$ cat src/rtl/avalon_pkg.sv
// Shared Avalon-MM master definitions: FSM state encoding and width-derivation helpers.
package avalon_pkg;

    localparam int AMM_ADDR_W_DEF = 32;
    localparam int AMM_DATA_W_DEF = 32;

    typedef enum logic [1:0] {
        IDLE,
        CMD,
        WAIT_RD,
        DONE
    } amm_state_e;

    function automatic int be_width(input int data_w);
        return data_w / 8;
    endfunction

    // A disabled timeout (0) still needs a 1-bit counter so the design elaborates.
    function automatic int cnt_width(input int timeout_cyc);
        return (timeout_cyc < 1) ? 1 : $clog2(timeout_cyc + 1);
    endfunction

endpackage

$ cat src/rtl/hs_amm_master.sv
// Turns one request/ack handshake transaction into a single Avalon-MM pipelined
// read or write, with a bounded wait that aborts and flags an error.
module hs_amm_master
    import avalon_pkg::*;
#(
    parameter int ADDR_W      = AMM_ADDR_W_DEF,
    parameter int DATA_W      = AMM_DATA_W_DEF,
    parameter int TIMEOUT_CYC = 255
) (
    input  logic                        clk_i,
    input  logic                        rst_i,
    input  logic                        req_i,
    output logic                        ack_o,
    input  logic                        cmd_write_i,
    input  logic [ADDR_W-1:0]           cmd_addr_i,
    input  logic [DATA_W-1:0]           cmd_wrdata_i,
    input  logic [be_width(DATA_W)-1:0] cmd_byteen_i,
    output logic [DATA_W-1:0]           rsp_rddata_o,
    output logic                        rsp_error_o,
    output logic [ADDR_W-1:0]           amm_address_o,
    output logic [DATA_W-1:0]           amm_writedata_o,
    output logic [be_width(DATA_W)-1:0] amm_byteenable_o,
    output logic                        amm_read_o,
    output logic                        amm_write_o,
    input  logic                        amm_waitrequest_i,
    input  logic                        amm_readdatavalid_i,
    input  logic [DATA_W-1:0]           amm_readdata_i
);

    localparam int               BE_W       = be_width(DATA_W);
    localparam int               CNT_W      = cnt_width(TIMEOUT_CYC);
    localparam bit               TIMEOUT_EN = (TIMEOUT_CYC > 0);
    localparam logic [CNT_W-1:0] CNT_LAST   = CNT_W'((TIMEOUT_CYC > 0) ? TIMEOUT_CYC - 1 : 0);
    localparam logic [CNT_W-1:0] CNT_MAX    = '1;

    amm_state_e        r_state;
    amm_state_e        w_state_nxt;
    logic [CNT_W-1:0]  r_cnt;
    logic [ADDR_W-1:0] r_address;
    logic [DATA_W-1:0] r_writedata;
    logic [BE_W-1:0]   r_byteenable;
    logic [DATA_W-1:0] r_rddata;
    logic              r_read;
    logic              r_write;
    logic              r_error;

    logic w_busy;
    logic w_wr_done;
    logic w_rd_done;
    logic w_complete;
    logic w_timeout;

    assign w_busy     = (r_state == CMD) || (r_state == WAIT_RD);
    assign w_wr_done  = (r_state == CMD) && r_write && !amm_waitrequest_i;
    assign w_rd_done  = (r_state == WAIT_RD) && amm_readdatavalid_i;
    assign w_complete = w_wr_done || w_rd_done;
    // A read accepted on the last allowed cycle has not completed, so it still times out.
    assign w_timeout  = TIMEOUT_EN && w_busy && (r_cnt == CNT_LAST) && !w_complete;

    always_ff @(posedge clk_i) begin
        // NOTE: state is updated with non-blocking assignments so every flop samples pre-edge values.
        if (rst_i) begin
            r_state <= IDLE;
        end else begin
            r_state <= w_state_nxt;
        end
    end

    always_comb begin
        // NOTE: default first so every path assigns w_state_nxt and no latch is inferred.
        w_state_nxt = r_state;
        unique case (r_state)
            IDLE: begin
                if (req_i) w_state_nxt = CMD;
            end
            CMD: begin
                if (w_timeout || w_wr_done) w_state_nxt = DONE;
                else if (!amm_waitrequest_i) w_state_nxt = WAIT_RD;
            end
            WAIT_RD: begin
                if (w_rd_done || w_timeout) w_state_nxt = DONE;
            end
            DONE:    w_state_nxt = IDLE;
            default: w_state_nxt = IDLE;
        endcase
    end

    always_ff @(posedge clk_i) begin
        // NOTE: command and response registers are reset too, so the bus sees all-zero fields after reset.
        if (rst_i) begin
            r_cnt        <= '0;
            r_address    <= '0;
            r_writedata  <= '0;
            r_byteenable <= '0;
            r_rddata     <= '0;
            r_read       <= 1'b0;
            r_write      <= 1'b0;
            r_error      <= 1'b0;
        end else begin
            if ((r_state == IDLE) && req_i) begin
                r_address    <= cmd_addr_i;
                r_writedata  <= cmd_wrdata_i;
                r_byteenable <= cmd_byteen_i;
                r_write      <= cmd_write_i;
                r_read       <= !cmd_write_i;
                r_error      <= 1'b0;
                r_cnt        <= '0;
            end
            if (w_busy) begin
                if (r_cnt != CNT_MAX) r_cnt <= r_cnt + CNT_W'(1);
                if ((r_state == CMD) && (!amm_waitrequest_i || w_timeout)) begin
                    r_read  <= 1'b0;
                    r_write <= 1'b0;
                end
                if (w_rd_done) r_rddata <= amm_readdata_i;
                if (w_timeout) r_error <= 1'b1;
            end
        end
    end

    assign ack_o            = (r_state == DONE);
    assign rsp_rddata_o     = r_rddata;
    assign rsp_error_o      = r_error;
    assign amm_address_o    = r_address;
    assign amm_writedata_o  = r_writedata;
    assign amm_byteenable_o = r_byteenable;
    assign amm_read_o       = r_read;
    assign amm_write_o      = r_write;

endmodule

$ cat config.mk
export PLATFORM = asap7
export DESIGN_NAME = hs_amm_master
export DESIGN_NICKNAME = d
export VERILOG_FILES = /design/src/rtl/avalon_pkg.sv /design/src/rtl/hs_amm_master.sv
export SDC_FILE = /design/constraint.sdc
export NUM_CORES = 1
export LEC_CHECK = 0
export BUFFER_PORTS_ARGS = -buffer_cell BUFx2_ASAP7_75t_R
export CAP_MARGIN = 20
export CELL_PAD_IN_SITES_DETAIL_PLACEMENT = 1
export CELL_PAD_IN_SITES_GLOBAL_PLACEMENT = 2
export CORE_MARGIN = 1.5
export CORE_UTILIZATION = 34
export CORNER = TC
export CTS_BUF_LIST = BUFx4_ASAP7_75t_R BUFx8_ASAP7_75t_R
export DETAILED_ROUTE_END_ITERATION = 8
export GPL_TIMING_DRIVEN = 0
export HOLD_SLACK_MARGIN = 8.0
export PLACE_DENSITY_LB_ADDON = 0.08
export SLEW_MARGIN = 10
export SYNTH_ARGS = -nofsm -noshare
export SYNTH_HDL_FRONTEND = slang
export SYNTH_SLANG_ARGS = --single-unit
$ cat constraint.sdc
# times in ps, capacitances in fF
create_clock -name clk_i -period 640 [get_ports clk_i]
set_input_delay 64 -clock clk_i [delete_from_list [all_inputs] [get_ports clk_i]]
set_output_delay 64 -clock clk_i [all_outputs]
set_load 1 [all_outputs]
==> results list, run 1 <==
- First-pass iteration count of the detailed router: 3
- Final-layout fill cell count: 1372
- Wire segments on M3 add up to between 800 and 900 µm in the final route.
- STA classifies the critical path startpoint as a flip-flop.
* Number of distinct library cell variants in the gate-level netlist after synthesis: 29
- Class of the most critical setup path: flip-flop to output pin
* Wire length of the first global-routing pass: between 2 and 3 mm
- Buffers inserted during clock tree synthesis total 17.
- Startpoint of the worst hold path: cmd_write_i
- After synthesis, the share of flip-flops with an asynchronous set or reset is 0.
- Wire segments on M4 add up to 163 µm in the final route.
- The initial utilization of the core area, before any placement, comes to 0.344.
* Worst Tran Pin Value: ~56 ps
* Fmax: ~4 GHz
- In this run the number of H-tree levels came out at 4.
- After technology mapping, the gate count stands at 522.
- Post-detailed-route DRC marker count: 0
* Leading register cell type out of synthesis: DFFHQNx1_ASAP7_75t_R
- Vertical extent of the die: ~17 µm
- Period minus WS final: 255 ps
- The max-slew violation total from the final report came to 0.
- After detailed routing, the wire length on M2 is between 600 and 700 µm.
* Largest driver fanout on the critical path: 8
- After detailed routing, the number of vias per cell comes to ~6.1.
- Row cnt: 52
- Diodes inserted: 0
- Overall power consumption after layout is estimated at ~0.00053 W.
- Via count of the first global-routing pass: about 5500
* Arrival time of data at the critical path endpoint: between 150 and 200 ps
- The die covers between 200 and 300 µm².
- Final Cycle Share: 0.398
* Nature of the critical path endpoint: output pin
- Summed over all nets, the switching power comes to roughly 0.00014 W.
- Clock latency on the worst-skew pair, taken at its later pin, is ~76 ps.
- Total global routing track utilization: 0.0759
- Summed over all nets, the half-perimeter wirelength after detailed placement is ~1.4 mm.
- The detailed router finished its first iteration with 90 violations.
* Post-CTS setup buffer count: 0
- Setup repair after global routing missed its margin: no
* Internal Dissipation: roughly 0.00040 W
- Across all setup checks in the final design, the least slack found is a little under 400 ps.
- The tree is rooted in a BUFx4_ASAP7_75t_R.
- Once detail routing completed, the nets flagged for antenna violations numbered 0.
* Hold Fails Final Rpt: 0
- For this run, the number of Yosys warnings is 1.
- Summed over all failing endpoints, the final setup total negative slack is 0 ps.
- Maximum Capacitance Violations: 0
* Top library cells by usage in the layout, fill and taps aside: BUFx2_ASAP7_75t_R, DFFHQNx1_ASAP7_75t_R, INVx1_ASAP7_75t_R, OA211x2_ASAP7_75t_R, OR2x2_ASAP7_75t_R
- 210 I/O pins were placed.
- Via count: approximately 5300
- Worst setup timing slack at the placement stage: between 300 and 400 ps
- Routed len/inst: between 2 and 2.5 µm
* Clock slew at reported path FFs: ~15 ps
- Minimum hold slack: 16.7 ps
- Of the total power, the share spent switching nets is 0.254.
- The share of total power dissipated in combinational logic is 0.190.
* GR Overflow Total: 0
* Routability cong.: around 0.55
* Sequential power share: 0.450
* Clk sink count: between 100 and 150
- The area growth from synthesis to layout is 32.8%.
- When the netlist entered floorplanning its net count stood at ~630.
- Headroom to the max-slew limit came out at 0.825.
- Entering global routing, the biggest net connects 17 pins.
- In this run the standard cell core region covers between 150 and 200 µm².
* Buffer levels on the longest clock path: 2
- Hold Crit Class: input pin to flip-flop
- Share of power burned in the clock network: 0.360
- Leak Pwr: 86.8 nW
- After detailed routing, the total wire length is about 1.8 mm.
* Number of cells upsized or downsized after cts: 0
- After clock tree synthesis, the flow added hold-fix buffers numbering 1.
- Seq cells post-synth: ~110
- STA puts the critical path data required time at 576 ps.
- During placement, the flow inserted port buffers numbering about 210.
- Layout cell share with drive strength beyond 1: 0.605
- Origin of the critical flop-to-flop path: r_state[0]
- Status: finished clean
- Setup violations remaining at the end of the flow were counted as 0.
- Floorplan die width: around 17 µm
- Leaving out fill and tap cells, the most frequent cell in the layout is BUFx2_ASAP7_75t_R.
- Average cell area after synthesis: 0.131 µm²
- The share of the Yosys chip area taken by registers is 0.482.
* Worst clock skew: 4.69 ps
- Fin nets: between 800 and 900
- VDD sags by at most approximately 1.5 mV.
* Power density relative to cell area: 5870 nW/µm²
- The critical path starts at r_state[0].
- Synthesized cell area: just under 70 µm²
- TritonCTS built the clock tree.
## per-stage QoR
step | utilization | std cells | cell area, µm²
6_report | 0.458 | 866 | 90.9
5_1_grt | 0.458 | 866 | 90.9
4_1_cts | 0.458 | 866 | 90.9
3_5_place_dp | 0.436 | 834 | 86.6
3_3_place_gp | 0.436 | 834 | 86.6
2_1_floorplan | - | 522 | 68.4
## per-layer routing
| layer | global-route usage | vias up | part of all wire |
|---|---|---|---|
| M7 | 0 | - | 0 |
| M2 | 0.150 | 2665 | 0.37 |
| M6 | 0 | 0 | 0 |
| M4 | 0.0365 | 155 | 0.089 |
| M3 | 0.147 | 303 | 0.46 |
| M1 | - | 2140 | - |
| M5 | 0.0407 | 4 | 0.080 |
## registers in the layout, summed over array words and instances (netlist names)
signal and cells:
amm_address_o 32, amm_writedata_o 32, rsp_rddata_o 32, r_cnt 8, amm_byteenable_o 4, r_state 2, amm_read_o 1, amm_write_o 1
rsp_error_o 1
## Yosys cell counts, types with 3 or more instances
cell type,count,area share
NOR2x1_ASAP7_75t_R,3,0.0038
INVx1_ASAP7_75t_R,112,0.072
BUFx2_ASAP7_75t_R,23,0.025
AND2x2_ASAP7_75t_R,5,0.0064
OAI21x1_ASAP7_75t_R,4,0.0068
OR4x1_ASAP7_75t_R,6,0.0090
OR3x1_ASAP7_75t_R,6,0.0077
BUFx12f_ASAP7_75t_R,3,0.012
BUFx6f_ASAP7_75t_R,3,0.0064
BUFx3_ASAP7_75t_R,7,0.0090
OA211x2_ASAP7_75t_R,102,0.17
OR2x2_ASAP7_75t_R,68,0.087
AOI211x1_ASAP7_75t_R,3,0.0077
OA21x2_ASAP7_75t_R,5,0.0075
NAND2x1_ASAP7_75t_R,38,0.049
AND3x1_ASAP7_75t_R,5,0.0064
DFFHQNx1_ASAP7_75t_R,113,0.48
## final timing paths
check	to	slack, ps	cells past startpoint
setup / recovery	ack_o	385	3
hold / removal	amm_read_o	17	3
setup reg to reg	rsp_rddata_o[15]	400	7
hold reg to reg	r_cnt[3]	58	1
## cell type report
| type | count | area, µm² | area share |
|---|---|---|---|
| buffer | 37 | 3.63 | 0.0399 |
| clock buffer | 21 | 3.46 | 0.0380 |
| clock inverter | 10 | 0.744 | 0.00818 |
| inverter | 113 | 5.00 | 0.0550 |
| multi-input combinational | 259 | 26.8 | 0.295 |
| sequential | 113 | 33.0 | 0.363 |
| tap | 104 | 3.03 | 0.0334 |
| timing repair buffer | 209 | 15.2 | 0.168 |
## power groups by stage
stage / Sequential (W) / Clock [W] / Combinational [W]
6_report: 0.000240 / 0.000192 / 0.000102
5_1_grt: 0.000241 / 0.000203 / 0.000108
3_3_place_gp: 0.000247 / 0 / 0.000102
2_1_floorplan: 0.000246 / 0 / 0.0000654
3_5_place_dp: 0.000247 / 0 / 0.000103
4_1_cts: 0.000240 / 0.000196 / 0.000104
## cells by family after synthesis
kind of cell,count (synthesis),synth area share
buf+inv,150,0.126
simple gates,138,0.183
compound gates,119,0.204
flops,113,0.482
xor+xnor,2,0.00490
## critical path: stages (launching register included)
cell                  delay (ps)
DFFHQNx1_ASAP7_75t_R          54
BUFx6f_ASAP7_75t_R            27
NOR2x1_ASAP7_75t_R            12
BUFx2_ASAP7_75t_R             20
Power figures use the tool's default switching activity.
==> run 2: changes to the inputs <==
ABC_AREA = 1   (was unset)
CORE_UTILIZATION = 31   (was 34)
clock period = 250 ps   (was 640 ps; I/O delays follow)
==> run 2 against run 1 <==
The flow now finishes with violations (setup timing). Sequential cell count unchanged. Cell area increased by 28%. Clock power grew to 2.5 times the previous value. Sequential share of layout area is 7.9 points lower. Largest cell class is now non-clock buffers.
==> results list, run 2 <==
* Status: complete, but fails checks
- Violations in the final reports: setup timing
- The commonest cells after synthesis are OA21x2_ASAP7_75t_R, INVx1_ASAP7_75t_R, DFFHQNx1_ASAP7_75t_R, BUFx2_ASAP7_75t_R, NOR2x1_ASAP7_75t_R.
* Logic depth of the worst register-to-register path: 7 (unchanged)
- The signal on the critical path passes through BUFx6f -> NOR2x2 -> NOR2x2 -> AO21x2 -> INVx2 -> AND3x1 -> AO21x2.
* Origin of the critical flop-to-flop path: r_state[1]
- The path class of the tightest hold or removal check is input pin to flip-flop.
* Area of the die: 324 µm² (+9.6%)
* Period minus WS final: approximately 250 ps
- The number of DRC markers after the initial detailed-route iteration came to 73 (-19%).
- The number of instances on the worst hold path came to 6 (+3).
* Via count of the first global-routing pass: 6630 (+20%)
* Library cell used as clock root buffer: BUFx4_ASAP7_75t_R
- Worst setup timing slack at the placement stage: -23.6 ps (-405 ps)
- End of the worst register-to-register path: r_cnt[3]
* Cell type with the largest total area after synthesis: DFFHQNx1_ASAP7_75t_R
* Total CTS buffers: 17 (unchanged)
* Fin nets: 1204 (+41%)
- The total placed cells including tap cells is 869 (+4.2%).
- Leak Pwr: 113 nW (+30%)
- The average via count per standard cell was 5.63 (-7.5%).
- The worst relative slew slack came to 0.819 (-0.00534).
- The wire length per cell came to 1.93 µm (-8.8%).
- For this run, the leading register cell type out of synthesis is DFFHQNx1_ASAP7_75t_R.
* Layout cell share with drive strength beyond 1: 0.744 (+0.139)
- Leaving out fill and tap cells, the most frequent cell in the layout is BUFx2_ASAP7_75t_R.
* Core outline area: 222 µm² (+12%)
* Worst Tran Pin Value: 57.8 ps (+1.71 ps)
- Setup repair after global routing missed its margin: yes
- The critical path arrival came to 316 ps (+126 ps).
* Class of the most critical setup path: flip-flop to flip-flop
- Number of top-level pins: 210 (unchanged)
* Cell class contributing the biggest share of worst-path delay: flip-flops
- The max-slew violation total from the final report came to 0 (unchanged).
- The maximum clock path buffer count came to 2 (unchanged).
- TritonCTS built the clock tree.
- The number of buffers and inverters on the critical path came to 2 (unchanged).
* H-tree lvl count: 4 (unchanged)
- Final setup slack of the worst path: -1.44 ps (-387 ps)
- The clock insertion delay at the later pin of the skew report is 78 ps (+2 ps).
- Worst clock skew: 4.82 ps (+0.125 ps)
- Critical-path top delay cell: DFFHQNx2_ASAP7_75t_R
- The number of flip-flops and latches in the synthesized netlist came to 113 (unchanged).
* Initial standard-cell utilization of the core: 0.314 (-0.0307)
- Post-synth top area share: 0.473 (-0.00877)
- Largest net degree at the start of global routing: 17 (unchanged)
- Final instance count without filler cells: 1220 (+41%)
- Total global routing track utilization: 0.0803 (+0.00440)
* Top library cells by usage in the layout, fill and taps aside: BUFx2_ASAP7_75t_R, OA21x2_ASAP7_75t_R, INVx1_ASAP7_75t_R, DFFHQNx1_ASAP7_75t_R, BUFx8_ASAP7_75t_R
- The height of the die came to 18.0 µm (+4.7%).
- The final setup violation count is 1 (+1).
- Delay contributed by the slowest stage of the critical path: 76 ps (+22 ps)
- The post-synthesis instance area came to 69.7 µm² (+1.9%).
- The power per cell area was 13500 nW/µm² (+130%).
- Clock slew at reported path FFs: 15 ps (about the same)
- End point of the most critical hold path: r_state[0]
* Type of origin of the critical path: flip-flop
* First-pass iteration count of the detailed router: 4 (+1)
- Relative to the synthesized area, the layout overhead comes to 66.7%.
* Worst path required time: 315 ps (-261 ps)
- The post-detailed-routing wire length is 2.35 mm (+29%).
* PortBufs: 209 (+0.48%)
* GR Overflow Total: 0 (unchanged)
- Nature of the critical path endpoint: flip-flop
- The worst reg-to-reg setup slack was -1 ps (-401 ps).
* Sequential element share of the synthesized area: 0.473 (-0.00877)
- Fmax: 3.98 GHz
* Routability cong.: 0.527 (-4.9%)
- The floorplan row count came to 55 (+5.8%).
* Maximum Capacitance Violations: 0 (unchanged)
- Final Cycle Share: 1.01
* Maximum vdd ir drop: 3.86 mV (+150%)
- The number of instances in the synthesized netlist was 550 (+5.4%).
- The number of different library cells in the post-synthesis netlist came to 25 (-14%).
- Largest cells by area after synthesis: DFFHQNx1_ASAP7_75t_R, OA21x2_ASAP7_75t_R, INVx1_ASAP7_75t_R, BUFx2_ASAP7_75t_R, NOR2x1_ASAP7_75t_R
- Hold Fails Final Rpt: 0 (unchanged)
* Most frequent cell after synthesis: OA21x2_ASAP7_75t_R
- The total number of vias was 6867 (+30%).
- The first-pass GRT wire length was 3.31 mm (+16%).
* Clk sink count: 113 (unchanged)
- The highest fanout seen on the critical path is 7 (-1).
- Async set-reset flop share out of synthesis: 0 (unchanged)
- The mean area per synthesized cell was 0.127 µm² (-3.3%).
- The number of warnings reported in the yosys synthesis log was 1 (unchanged).
- Net Count, Synth: 656 (+4.5%)
* Detailed-placement wirelength estimate: 1.55 mm (+7.3%)
* Final ANT Viol Nets: 0 (unchanged)
* Startpoint of the worst hold path: amm_waitrequest_i
- Floorplan die width: 18.0 µm (+4.7%)
- The final routed DRC violation total came to 0 (unchanged).
- The antenna diode count came to 0 (unchanged).
-- run 2: cell types whose count changed after synthesis, moves of 10 or more --
cell and delta:
OA21x2_ASAP7_75t_R +200, INVx1_ASAP7_75t_R +10, NAND2x1_ASAP7_75t_R -26, NOR2x1_ASAP7_75t_R +11, OR2x2_ASAP7_75t_R -68, OA211x2_ASAP7_75t_R -101
-- run 2: repair_timing --
action / CTS / global route
pin swaps: 2 / 6
endpoints found under the hold margin: 108 / 106
endpoints found under the setup margin: 101 / 38
hold buffers: 182 / 125
setup buffers: 5 / 8
gates resized for setup: 5 / 6
-- run 2: stage by stage --
stage / hold slack [ps] / setup TNS (ps) / area [µm²] / total power [W] / util
global route: 8.83 / -35.7 / 116 / 0.00163 / 0.523
detailed placement: 52.5 / -814 / 88.1 / 0.00101 / 0.397
global placement: 52.3 / -512 / 88.1 / 0.00100 / 0.397
CTS: -29.8 / -0.657 / 106 / 0.00154 / 0.477
finish: 9.23 / -1.44 / 116 / 0.00157 / 0.523
floorplan: 35.8 / 0 / 69.7 / 0.000892 / -
-- run 2: worst max-delay path by stage --
stage	from	endpoint	slack, ps	cells after the start
6_report	r_state[1]	r_cnt[3]	-1	7
5_1_grt	r_state[1]	amm_write_o	-10	8
4_1_cts	r_state[0]	amm_writedata_o[23]	-0.7	6
3_5_place_dp	r_state[0]	r_state[0]	-24	8
3_3_place_gp	r_state[0]	r_state[0]	-22	8
2_1_floorplan	r_state[0]	r_state[0]	2	8
-- run 2: cells by family after synthesis --
logic type      Yosys count  synth area share
xor+xnor                  4           0.00921
compound gates          225             0.331
simple gates             48            0.0693
flops                   113             0.473
buf+inv                 160             0.117
-- run 2: worst min-delay path, cell delays in order --
cell	delay, ps
BUFx2_ASAP7_75t_R	15
BUFx2_ASAP7_75t_R	22
OAI21x1_ASAP7_75t_R	11
NOR2x1_ASAP7_75t_R	9
NOR2x1_ASAP7_75t_R	10
AOI21x1_ASAP7_75t_R	9
-- run 2: per-layer routing --
layer	vias up	global-route usage	wire (µm)
M1	2835	-	-
M5	4	0.0322	124
M2	3557	0.160	872
M6	0	0	0
M4	139	0.0335	183
M7	-	0	0
M3	332	0.166	1170
-- run 2: power breakdown --
part / switching, W / internal (W) / total (W)
registers: 0.0000219 / 0.000619 / 0.000641
logic: 0.000188 / 0.000256 / 0.000445
clock network: 0.000223 / 0.000265 / 0.000487
total: 0.000433 / 0.00114 / 0.00157
-- run 2: area by class of cell --
cell class                      count  area [µm²]
Buffer                             32        2.49
Clock buffer                       20        3.28
Clock inverter                     11       0.787
Fill cell                        1749         106
Inverter                          128        5.79
Multi-Input combinational cell    277        28.8
Sequential cell                   113        33.0
Tap cell                          110        3.21
Timing Repair Buffer              529        38.8
